File: config.mk
export PLATFORM = ihp-sg13g2
export DESIGN_NAME = reset_manager
export DESIGN_NICKNAME = d
export VERILOG_FILES = /design/src/rtl/reset_manager_pkg.sv /design/src/rtl/reset_manager_btn_filter.sv /design/src/rtl/reset_manager.sv
export SDC_FILE = /design/constraint.sdc
export NUM_CORES = 1
export LEC_CHECK = 0
export ABC_AREA = 1
export BUFFER_PORTS_ARGS = -buffer_cell sg13g2_buf_2
export CORE_AREA = 30 30 93 96
export CTS_CLUSTER_SIZE = 6
export DETAILED_ROUTE_END_ITERATION = 7
export DIE_AREA = 0 0 123 126
export GPL_ROUTABILITY_DRIVEN = 1
export PLACE_DENSITY = 0.68
export SLEW_MARGIN = 10
export SYNTH_ARGS = -nofsm -noshare
export SYNTH_HDL_FRONTEND = slang
export SYNTH_SLANG_ARGS = --single-unit
File: constraint.sdc
create_clock -name clock -period 1 [get_ports clock]
set_input_delay 0.15 -clock clock [delete_from_list [all_inputs] [get_ports clock]]
set_output_delay 0.15 -clock clock [all_outputs]
set_load 0.005 [all_outputs]
File: src/rtl/reset_manager_pkg.sv
// Shared definitions for the reset manager: FSM encoding, cause bit layout,
// default timing constants and the debug view of internal state.
package reset_manager_pkg;

  typedef enum logic [1:0] {
    ST_RUN     = 2'd0,
    ST_HOLD    = 2'd1,
    ST_STAGGER = 2'd2,
    ST_HALT    = 2'd3
  } rm_state_t;

  localparam int CAUSE_POR = 3;
  localparam int CAUSE_WDT = 2;
  localparam int CAUSE_SW  = 1;
  localparam int CAUSE_BTN = 0;

  localparam int DEFAULT_ASSERT_CYCLES  = 16;
  localparam int DEFAULT_GAP_CYCLES     = 4;
  localparam int DEFAULT_ESCALATE_LIMIT = 3;
  localparam int BTN_FILTER_LEN         = 3;

  typedef struct packed {
    rm_state_t   state;
    logic [1:0]  esc;
  } rm_debug_t;

  function automatic int max_int(input int a, input int b);
    return (a > b) ? a : b;
  endfunction

endpackage

File: src/rtl/reset_manager_btn_filter.sv
// Push-button conditioning: 2-flop synchronizer followed by a run-length
// filter that emits a single-cycle pulse per press.
module btn_filter
  import reset_manager_pkg::*;
(
  input  logic clock,
  input  logic reset,
  input  logic btn_req,
  output logic btn_pulse
);

  logic [1:0] sync_q;
  logic [1:0] run_q, run_d;
  logic       fired_q, fired_d;
  logic       pulse_q, pulse_d;

  localparam logic [1:0] RUN_LAST = 2'(BTN_FILTER_LEN - 1);

  always_ff @(posedge clock or negedge reset) begin
    if (!reset) begin
      sync_q  <= 2'b00;
      run_q   <= 2'd0;
      fired_q <= 1'b0;
      pulse_q <= 1'b0;
    end else begin
      sync_q  <= {sync_q[0], btn_req};
      run_q   <= run_d;
      fired_q <= fired_d;
      pulse_q <= pulse_d;
    end
  end

  // A press only re-arms once a low synchronized sample has been seen.
  always_comb begin
    run_d   = run_q;
    fired_d = fired_q;
    pulse_d = 1'b0;
    if (!sync_q[1]) begin
      run_d   = 2'd0;
      fired_d = 1'b0;
    end else if (!fired_q) begin
      if (run_q == RUN_LAST) begin
        pulse_d = 1'b1;
        fired_d = 1'b1;
        run_d   = 2'd0;
      end else begin
        run_d = run_q + 2'd1;
      end
    end
  end

  assign btn_pulse = pulse_q;

endmodule

File: src/rtl/reset_manager.sv
// Reset sequencer: collects reset requests, drives staggered cpu/peripheral/
// watchdog resets, records sticky causes and locks out on repeated watchdog hits.
module reset_manager
  import reset_manager_pkg::*;
#(
  parameter int ASSERT_CYCLES  = DEFAULT_ASSERT_CYCLES,
  parameter int GAP_CYCLES     = DEFAULT_GAP_CYCLES,
  parameter int ESCALATE_LIMIT = DEFAULT_ESCALATE_LIMIT
) (
  input  logic       clock,
  input  logic       reset,
  input  logic       wdt_req,
  input  logic       sw_req,
  input  logic       btn_req,
  input  logic       cause_clear,
  output logic       cpu_reset,
  output logic       periph_reset,
  output logic       wdt_reset,
  output logic [3:0] cause,
  output logic       halt,
  output logic       busy,
  output rm_debug_t  debug
);

  localparam int CNT_W = $clog2(max_int(ASSERT_CYCLES, GAP_CYCLES) + 1);
  localparam logic [CNT_W-1:0] LAST_HOLD = CNT_W'(ASSERT_CYCLES - 1);
  localparam logic [CNT_W-1:0] LAST_GAP  = CNT_W'(GAP_CYCLES - 1);
  localparam logic [1:0]       ESC_LIMIT = 2'(ESCALATE_LIMIT);

  logic [1:0]       rst_sync_q;
  rm_state_t        state_q, state_d;
  logic [CNT_W-1:0] cnt_q, cnt_d;
  logic [1:0]       esc_q, esc_d;
  logic [3:0]       cause_q, cause_d, cause_new;
  logic             cpu_q, cpu_d, periph_q, periph_d, wdt_q, wdt_d;
  logic             halt_q, halt_d, busy_q, busy_d;
  logic             btn_pulse, req_any, rst_ok;

  btn_filter u_btn_filter (
    .clock     (clock),
    .reset     (reset),
    .btn_req   (btn_req),
    .btn_pulse (btn_pulse)
  );

  assign rst_ok  = rst_sync_q[1];
  assign req_any = wdt_req | sw_req | btn_pulse;

  always_ff @(posedge clock or negedge reset) begin
    if (!reset) begin
      rst_sync_q <= 2'b00;
      state_q    <= ST_HOLD;
      cnt_q      <= '0;
      esc_q      <= 2'd0;
      cause_q    <= 4'b1000;
      cpu_q      <= 1'b1;
      periph_q   <= 1'b1;
      wdt_q      <= 1'b1;
      halt_q     <= 1'b0;
      busy_q     <= 1'b1;
    end else begin
      rst_sync_q <= {rst_sync_q[0], 1'b1};
      state_q    <= state_d;
      cnt_q      <= cnt_d;
      esc_q      <= esc_d;
      cause_q    <= cause_d;
      cpu_q      <= cpu_d;
      periph_q   <= periph_d;
      wdt_q      <= wdt_d;
      halt_q     <= halt_d;
      busy_q     <= busy_d;
    end
  end

  always_comb begin
    state_d = state_q;
    cnt_d   = '0;
    case (state_q)
      ST_RUN: begin
        if (req_any) state_d = ST_HOLD;
      end
      ST_HOLD: begin
        // The count stays parked until reset release has been synchronized.
        if (rst_ok) begin
          if (cnt_q == LAST_HOLD) begin
            state_d = (esc_q == ESC_LIMIT) ? ST_HALT : ST_STAGGER;
          end else begin
            cnt_d = cnt_q + 1'b1;
          end
        end
      end
      ST_STAGGER: begin
        if (cnt_q == LAST_GAP) state_d = ST_RUN;
        else                   cnt_d   = cnt_q + 1'b1;
      end
      ST_HALT: begin
        if (cause_clear) state_d = ST_STAGGER;
      end
      default: state_d = ST_HOLD;
    endcase

    cause_new            = 4'b0000;
    cause_new[CAUSE_WDT] = wdt_req;
    cause_new[CAUSE_SW]  = sw_req;
    cause_new[CAUSE_BTN] = btn_pulse;
    cause_d = (cause_clear ? 4'b0000 : cause_q) | cause_new;

    // Any sw/btn involvement counts as a deliberate reset and clears escalation.
    esc_d = cause_clear ? 2'd0 : esc_q;
    if (state_q == ST_RUN && req_any) begin
      if (sw_req || btn_pulse) esc_d = 2'd0;
      else if (esc_d != 2'd3)  esc_d = esc_d + 2'd1;
    end
  end

  always_comb begin
    cpu_d    = (state_d != ST_RUN);
    periph_d = (state_d == ST_HOLD);
    wdt_d    = (state_d == ST_HOLD) || (state_d == ST_HALT);
    halt_d   = (state_d == ST_HALT);
    busy_d   = (state_d != ST_RUN);
  end

  assign cpu_reset    = cpu_q;
  assign periph_reset = periph_q;
  assign wdt_reset    = wdt_q;
  assign cause        = cause_q;
  assign halt         = halt_q;
  assign busy         = busy_q;
  assign debug.state  = state_q;
  assign debug.esc    = esc_q;

endmodule

==> After elaboration in Yosys (flattened, before gate mapping) <==
Cells that the tools add are included.
W data, S select, Z words.
{ "totals": {"in_bits": 6, "ff_bits": 25, "elab_cells": 59, "output_inout_bits": 13} }
{ "op_classes": {"n_addsub": 3, "reduce_logical": 5, "n_bitwise": 3, "n_mux": 24, "n_eq_ne": 11} }
{ "op_table": {"columns": ["operator", "n"], "rows": [
  ["$mux W2", 12],
  ["$mux W5", 3],
  ["$eq A2 B2 Y1 const B", 5],
  ["$pmux W5 S2", 1],
  ["$pmux W2 S4", 1],
  ["$mux W1", 6],
  ["$add A5 B1 Y5 const B", 1],
  ["$eq A5 B2 Y1 const B", 1],
  ["$eq A5 B4 Y1 const B", 1],
  ["$add A2 B1 Y2 const B", 2],
  ["$eq A2 B1 Y1 const B", 2],
  ["$mux W4", 1],
  ["$ne A2 B2 Y1 const B", 2],
  ["$or A4 B3 Y4", 1],
  ["$logic_not A2 Y1", 1],
  ["$logic_or A1 B1 Y1", 2],
  ["$or A1 B1 Y1", 2],
  ["$reduce_bool A2 Y1", 1],
  ["$logic_and A1 B1 Y1", 1]
]} }

==> Longest topological paths before layout <==
Gate-level depths: netlist of run 1.
{ "logic_depth": {"depth_word": 7, "depth_mapped": 7, "mapped_depth_nobuf": 7} }

==> Cells and area by module <==
Synthesis of run 1 repeated with hierarchy kept, for this count alone.
{ "hier_totals": {"cells_unflattened": 109, "hier_area_um2": 1879.7} }
{ "by_module_without_submodules": {"columns": ["mod", "instances", "seq_area_each_um2", "area_each_um2", "cells_each"], "rows": [
  ["reset_manager", 1, 881.8, 1455.1, 87],
  ["btn_filter", 1, 293.9, 424.6, 22]
]} }

==> Worst setup path before layout of run 1 <==
No wires, ideal clock.
{ "synth_timing": {"path_kind": "register -> register", "from": "register cnt_q[0]", "to": "register periph_q (netlist: periph_reset)", "arrival_time_ns": 0.651, "synth_period_minus_slack_ns": 0.771, "path_buffers": 0, "setup_slack_ns": 0.229, "stages_incl_launch_ff": 7, "setup_time_ns": 0.120, "required_time_ns": 0.880, "path_cell_list": "dfrbpq_1 -> nand2_2 -> inv_2 -> nand3_1 -> o21ai_1 -> nand2_2 -> nand2b_1"} }
{ "synth_via": {"elab_chain_cells": 5, "elab_cells_between_ends": 7, "classes_between": "eq/ne (3); mux (4)"} }
{ "synth_rtl": {"columns": ["element", "line", "text"], "rows": [
  ["start: declaration", "reset_manager.sv:32", "logic [CNT_W-1:0] cnt_q, cnt_d;"],
  ["start signal: assignment", "reset_manager.sv:64", "cnt_q <= cnt_d;"],
  ["$eq A5 B4 Y1", "reset_manager.sv:85", "if (cnt_q == LAST_HOLD) begin"],
  ["$mux W2", "reset_manager.sv:85", null],
  ["$mux W2", "reset_manager.sv:84", "if (rst_ok) begin"],
  ["$pmux W2 S4 (*)", "reset_manager.sv:78", "case (state_q)"],
  ["named net state_d[1]", "reset_manager.sv:31", "rm_state_t state_q, state_d;"],
  ["$eq A2 B1 Y1 (*)", "reset_manager.sv:118", "periph_d = (state_d == ST_HOLD);"],
  ["end signal: assignment", "reset_manager.sv:68", "periph_q <= periph_d;"],
  ["end: declaration", "reset_manager.sv:35", "logic cpu_q, cpu_d, periph_q, periph_d, wdt_q, wdt_d;"]
]} }
Mark *: on every way through the listed nets, which the timed path passes. The rest lies on a longest branch.
A chain may end at the register's enable or synchronous reset.

==> Worst setup path in the final report of run 1 <==
Ends and elaborated chain as after synthesis.

==> results of run 1 <==
where the power goes:
group	internal (mW)	switching [mW]
sequential	1.35	0.0211
clock	0.0999	0.181
combinational	0.0426	0.0587
cell usage after synthesis (2+ instances only):
library cell | number | area, sq um
nand3_1 | 7 | 63.5
nand4_1 | 2 | 21.8
inv_1 | 16 | 87.1
nand2_2 | 3 | 32.7
nand2_1 | 6 | 43.5
nand2b_1 | 2 | 18.1
nor2b_1 | 2 | 18.1
dfrbpq_1 | 24 | 1180
o21ai_1 | 7 | 63.5
buf_1 | 2 | 14.5
nor2_1 | 8 | 58.1
a21oi_1 | 5 | 45.4
a21o_1 | 3 | 38.1
kinds of logic after synthesis:
family	share of synthesized area [%]
simple gates	18.8
flops	65.7
buf+inv	6.08
compound gates	8.21
xor+xnor	0.811
other cells	0.405
sequential cells by signal (all words and copies together) (netlist names), 2 cells and up:
signal,cells
esc_q,2
state_q,2
cnt_q,5
u_btn_filter.sync_q,2
cause,4
rst_sync_q,2
u_btn_filter.run_q,2
placed cells by master (no fill, tap or decap), types with 3 or more instances in the layout:
master | synthesis | final
dfrbpq_1 | 24 | 24
a21o_1 | 3 | 3
nor2_1 | 8 | 8
nand2_1 | 6 | 6
buf_2 | 0 | 25
inv_1 | 16 | 16
o21ai_1 | 7 | 7
nand3_1 | 7 | 7
nand2_2 | 3 | 3
a21oi_1 | 5 | 5
routing by layer:
layer   up-vias  share of wire, %  global-route usage, %
Metal2      298                53                   6.72
Metal5        -                 0                      0
Metal1      374                 -                      -
Metal4        0               1.6                      0
Metal3       11                46                   4.39
critical path, cell delays in order (launching register included):
cell and delay, ps:
dfrbpq_1 220, nand2_2 90, inv_2 50, nand3_1 100
o21ai_1 130, nand2_2 100, nand2b_1 100
worst paths after layout:
kind                               startpoint                endpoint  slack [ps]  cells past startpoint
max in group asynchronous               reset                cause[0]         610                      2
min in group asynchronous               reset   u_btn_filter.run_q[1]         190                      1
worst max-delay path                 cnt_q[0]            periph_reset         110                      6
worst min register to register  rst_sync_q[0]           rst_sync_q[1]         200                      0
worst max register to register       cnt_q[0]            periph_reset         110                      6
worst min-delay path                  btn_req  u_btn_filter.sync_q[0]          40                      1
metrics by stage:
| step | cells | instance area, sq um | total power [mW] | setup WS, ps | util, % |
|---|---|---|---|---|---|
| finish | 121 | 2010 | 1.75 | 110 | 50.1 |
| global route | 121 | 2010 | 1.81 | 21.2 | 50.1 |
| CTS | 121 | 2010 | 1.76 | 104 | 50.1 |
| detailed placement | 116 | 1970 | 1.49 | 143 | 49.0 |
| global placement | 116 | 1970 | 1.49 | 144 | 49.0 |
| floorplan | 97 | 1790 | 1.44 | 229 | - |
layout make-up:
type	instances	area (sq um)
Fill cell	237	2000
Multi-Input combinational cell	53	499
Sequential cell	24	1180
Timing Repair Buffer	21	189
Tie cell	1	7.26
Clock buffer	5	45.4
Inverter	17	94.3
==> flow_summary.toml, run 1 <==
[clocking]
cts_tree = "built"
ctsRootBufferMaster = "buf_2"
numCtsBuffers = 5
cts_sinks = 24
htree_num_levels = 2
cts_setup_buffers = 0
cts_hold_buf = 0
clock_latency_ps = 200
cts_resized = 0
cts_buffer_depth = 2
clkTransAtPathRegs_ps = 60

[final_layout]
nNetsFinal = 129
diodes = 0
final_layout_size_suffix_gt1_share_pct = 27.3
syn_to_final_growth_pct = 12.3

[route]
wl_per_cell_microns = 23.6
wl_metal3_mm = 1.31
viasPerCell = 5.64
wl_metal2_mm = 1.50
first_pass_iters = 4
routed-wl-metal4_microns = 46
vias = 683
wirelength_mm = 2.85
ant_nets = 0
drt_iter0_markers = 51
drc_errors = 0

[floorplan]
num_io_pins = 19
num_tap_cells = 0
core_sq_mm = 0.00401
dieArea_sq_mm = 0.0155
start_util_pct = 44.7
die_y_microns = 126
fp.dieW_microns = 123
rows = 17

[timing]
fanout_violations = 0
max-slew-margin-rel_pct = 94.1
period_share_pct = 89.0
worstMarginPinSlew_ps = 147
fin_crit_ps = 890
fin_tns_setup_ps = 0
fmax_mhz = 1120
hold_ws_ps = 40.4
hold_viol = 0
clock_skew_ps = 7.21
rsz0062_at_grt = "false"
slew_violations = 0
setup-violations-final = 0

[synth]
syn_area_sq_mm = 0.00179
mappedNetlistNets = 103
synth.avg_cell_area_sq_um = 18.5
synthCells = 97
ys.flop_type = "dfrbpq_1"
synth-seq-cells = 24
yosysSeqAreaShare_pct = 65.7
ys_warn_count = 1
synth_cell_type_count = 23

[grt]
track_usage_pct = 2.71
overflow = 0
grt_max_degree = 9
grt_pass1_vias = 695
grt_pass1_wl_mm = 4.49
antenna_found_initial = 0

[worst_setup_path]
criticalPathCategory = "reg2reg"
required_ps = 1080
start_kind = "register"
worstPathMaxFanout = 4
cp.arrival_ps = 970
end_kind = "register"

[status]
outcome = "completed"

[power_and_ir_drop]
leakage_nw = 132
irDropWorstVdd_mv = 4.42
powerDensity_mw_per_mm2 = 871

[placed_design]
numPortBuffers = 18
dp_hpwl_mm = 2.28
place.gp.congestion = 0.494

[min_path]
min-delay-path-class = "in2reg"

[run]
maxCapViolations = 0
(Power assumes the default switching activity.)
==> run 2: changes to the inputs <==
clock period = 0.96 ns   (was 1 ns; I/O delays follow)
==> flow_summary.toml, run 2 (same netlist as run 1, synthesis figures left out) <==
[status]
outcome = "completed"

[final_layout]
final_layout_size_suffix_gt1_share_pct = 31.1
largest_reg_flops = 5
syn_to_final_growth_pct = 13.2
diodes = 0
design_area_sq_mm = 0.00203
fillers = 244
top_register = "cnt_q"
multi_input_area_sq_um = 499
final_common_cell = "buf_2"
nNetsFinal = 130
final_cell_mix = "buf_2 (25), dfrbpq_1 (20), inv_1 (15)"
layout.cells.non_filler = 122
layout.area.seq_sq_mm = 0.00118

[worst_setup_path]
critPathMaxStageDelay_ps = 210
end_kind = "register"
start_kind = "register"
criticalPathCategory = "reg2reg"
required_ps = 1040
worstPathMaxFanout = 4
cp_top_family = "simple AND/OR/NAND/NOR gates"
cp.arrival_ps = 970
path_buf_inv = 1
cpMostUsedCell = "nand2_2"
cp_slowest_cell = "dfrbpq_2"
crit_path_cell_trace = "nand2_2 > inv_2 > nand3_1 > o21ai_1 > nand2_2 > nand2b_1"

[grt]
grt_pass1_wl_mm = 4.74
overflow = 0
grt_pass1_vias = 702
antenna_found_initial = 0
track_usage_pct = 2.85
grt_max_degree = 9

[timing]
period_share_pct = 92.6
fanout_violations = 0
fin_crit_ps = 889
hold_ws_ps = 34.6
rsz0062_at_grt = "false"
worstMarginPinSlew_ps = 155
max-slew-margin-rel_pct = 93.8
fmax_mhz = 1130
fin_tns_setup_ps = 0
slew_violations = 0
clock_skew_ps = 7.42
setup-violations-final = 0
hold_viol = 0

[power_and_ir_drop]
power.clock.fraction_pct = 16.0
swShare_pct = 14.8
irDropWorstVdd_mv = 5.55
leakage_nw = 131
comb_power_share_pct = 5.9
powerDensity_mw_per_mm2 = 901
p_int_mw = 1.55
p_switching_mw = 0.271
power_frac_seq_pct = 78.1
finalPower_mw = 1.83

[clocking]
cts_buffer_depth = 2
clkTransAtPathRegs_ps = 60
ctsRootBufferMaster = "buf_2"
numCtsBuffers = 5
clock_latency_ps = 200
cts_sinks = 24
cts_tree = "built"
htree_num_levels = 2
cts_hold_buf = 0

[floorplan]
start_util_pct = 44.7
fp.dieW_microns = 123
core_sq_mm = 0.00401
num_io_pins = 19
dieArea_sq_mm = 0.0155
die_y_microns = 126
rows = 17
num_tap_cells = 0

[placed_design]
numPortBuffers = 18
place.gp.congestion = 0.494
dpl.cell_count = 116
dpl-instance-area_sq_mm = 0.00197
dp_hpwl_mm = 2.35

[route]
vias = 680
drt_iter0_markers = 54
drc_errors = 0
viasPerCell = 5.57
first_pass_iters = 4
ant_nets = 0
wl_per_cell_microns = 23.9
wirelength_mm = 2.92

[run]
maxCapViolations = 0

[min_path]
min-delay-path-class = "in2reg"
run 2: cell types whose count changed in the layout (fill, tap and decap cells not counted), sizes merged:
cell  change
buf       +1
run 2: cell type report:
class	count	share of cell area [%]
flip-flops and latches	24	58.4
inverters	17	4.74
clock buffers	5	2.24
repair buffers	22	9.67
tie cells	1	0.358
multi-input cells	53	24.6
run 2: power by group through the flow:
stage	Combinational (mW)	Clock, mW	Sequential, mW
global route	0.121	0.340	1.43
global placement	0.104	0	1.45
CTS	0.109	0.305	1.42
detailed placement	0.108	0	1.45
floorplan	0.0574	0	1.44
finish	0.108	0.291	1.43
run 2: path summary, 6_finish.rpt:
check                           depth (start not counted)                      to          start  slack, ps
worst max-delay path                                    6            periph_reset       cnt_q[0]         70
worst min-delay path                                    1  u_btn_filter.sync_q[0]        btn_req         30
worst max register to register                          6            periph_reset       cnt_q[0]         70
worst min register to register                          0           rst_sync_q[1]  rst_sync_q[0]        190
max in group asynchronous                               2            periph_reset          reset        570
min in group asynchronous                               1    u_btn_filter.fired_q          reset        190
run 2: repair_timing:
action	4_1_cts	5_1_grt
endpoints found under the setup margin	0	5
gates resized for setup	0	5
hold endpoints to repair	0	0
setup buffers	0	1
run 2: layer usage:
layer   track usage (%)  wire [microns]
Metal2             7.41            1630
Metal3             4.37            1280
Metal4                0              10
Metal5                0               0
run 2: per-stage QoR:
step / setup WS, ps / util [%]
detailed placement: 62.5 / 49.0
floorplan: 189 / -
global placement: 101 / 49.0
global route: 6.24 / 50.5
finish: 71.4 / 50.5
CTS: 46.2 / 50.1
==> run 3: changes to the inputs <==
REMOVE_ABC_BUFFERS = 1   (was not set)
==> flow_summary.toml, run 3 (same netlist as run 1, synthesis figures left out) <==
[timing]
hold_viol = 0
fin_crit_ps = 894
slew_violations = 0
fmax_mhz = 1120
clock_skew_ps = 4.40
period_share_pct = 93.1
max-slew-margin-rel_pct = 93.3
worstMarginPinSlew_ps = 167
setup-violations-final = 0
fanout_violations = 0

[grt]
grt_max_degree = 9
overflow = 0
antenna_found_initial = 0
track_usage_pct = 2.67
grt_pass1_vias = 676
grt_pass1_wl_mm = 4.40

[power_and_ir_drop]
comb_power_share_pct = 5.9
leakage_nw = 133
power_frac_seq_pct = 78.1
swShare_pct = 14.8
p_int_mw = 1.55
powerDensity_mw_per_mm2 = 903
irDropWorstVdd_mv = 4.65
power.clock.fraction_pct = 16.0
p_switching_mw = 0.270

[clocking]
htree_num_levels = 2
numCtsBuffers = 5
clkTransAtPathRegs_ps = 60
ctsRootBufferMaster = "buf_2"
clock_latency_ps = 200
cts_buffer_depth = 2
cts_sinks = 24
cts_tree = "built"

[floorplan]
num_io_pins = 19
die_y_microns = 126
rows = 17
fp.dieW_microns = 123
start_util_pct = 44.7
num_tap_cells = 0
dieArea_sq_mm = 0.0155
core_sq_mm = 0.00401

[worst_setup_path]
ff2ff_setup_slack_ps = 70
cp-endpoint = "esc_q[0]"
end_kind = "register"
worstPathMaxFanout = 6
required_ps = 1030
criticalPathCategory = "reg2reg"
r2r_cells = 6
crit_start = "state_q[0]"
r2r-start = "state_q[0]"
cp.arrival_ps = 970
r2r_end = "esc_q[0]"
start_kind = "register"

[final_layout]
design_area_sq_mm = 0.00202
syn_to_final_growth_pct = 12.8
nNetsFinal = 130
top_register = "cnt_q"
layout.cells.non_filler = 122
fillers = 231
final_layout_size_suffix_gt1_share_pct = 27.9
final_common_cell = "buf_2"
largest_reg_flops = 5
final_cell_mix = "buf_2 (25), dfrbpq_1 (23), inv_1 (16)"
diodes = 0

[placed_design]
place.gp.congestion = 0.481
dp_hpwl_mm = 2.34
numPortBuffers = 18
dpl.cell_count = 116
dpl-instance-area_sq_mm = 0.00197

[status]
outcome = "completed"

[route]
ant_nets = 0
routed-wl-metal4_microns = 37
wl_metal2_mm = 1.79
viasPerCell = 5.48
wirelength_mm = 2.89
drc_errors = 0
vias = 668
first_pass_iters = 4
wl_metal3_mm = 1.07
drt_iter0_markers = 21
wl_per_cell_microns = 23.7

[min_path]
min-delay-path-class = "in2reg"

[run]
maxCapViolations = 0
## run 3: cell types whose count changed in the layout (fill, tap and decap cells not counted)
cell      previous run  this run
dfrbpq_2             4         1
dfrbpq_1            20        23
inv_1               15        16
inv_2                2         1
## run 3: per-layer routing
metal | vias up | global-route usage, % | share of wire (%)
Metal1 | 375 | - | -
Metal2 | 284 | 7.38 | 62
Metal3 | 9 | 3.76 | 37
Metal4 | 0 | 0 | 1.3
Metal5 | - | 0 | 0
## run 3: timing repair
action | CTS | global route
hold buffers | 0 | 0
endpoints found under the setup margin | 0 | 3
endpoints found under the hold margin | 0 | 0
gates resized for setup | 0 | 1
setup buffers | 0 | 1
## run 3: how the worst min path moves through the flow
stage                                   endpoint  slack (ps)  depth (start not counted)           from
after floorplan           u_btn_filter.sync_q[0]         180                          0        btn_req
after global placement             rst_sync_q[1]         190                          0  rst_sync_q[0]
after detailed placement           rst_sync_q[1]         190                          0  rst_sync_q[0]
after CTS                 u_btn_filter.sync_q[0]          20                          1        btn_req
after global routing      u_btn_filter.sync_q[0]         0.7                          1        btn_req
final                     u_btn_filter.sync_q[0]          30                          1        btn_req
## run 3: power groups by stage
stage	Combinational, mW	Clock, mW	Sequential [mW]
detailed placement	0.108	0	1.45
global route	0.122	0.337	1.43
CTS	0.109	0.303	1.42
floorplan	0.0564	0	1.44
finish	0.108	0.291	1.42
global placement	0.104	0	1.44
## run 3: area by class of cell
class | instances | area (sq um) | share of cell area [%]
inverters | 17 | 94.3 | 4.67
clock buffers | 5 | 45.4 | 2.25
repair buffers | 22 | 196 | 9.70
multi-input cells | 53 | 499 | 24.7
flip-flops and latches | 24 | 1180 | 58.3
tie cells | 1 | 7.26 | 0.359
## run 3: metrics by stage
step	utilization (%)	TNS [ps]	hold WS [ps]	setup slack (ps)	total power [mW]
detailed placement	49.0	0	187	60.0	1.56
finish	50.4	0	31.1	66.1	1.82
global placement	49.0	0	187	104	1.55
floorplan	-	0	176	189	1.50
global route	50.4	-16.1	0.699	-11.4	1.88
CTS	50.1	0	21.8	41.7	1.84
## run 3: critical path, cell delays in order (launching register included)
cell      delay, ps
dfrbpq_1        220
inv_1           110
nor2_1          110
o21ai_1         120
inv_1            80
nand3_1          90
o21ai_1          50
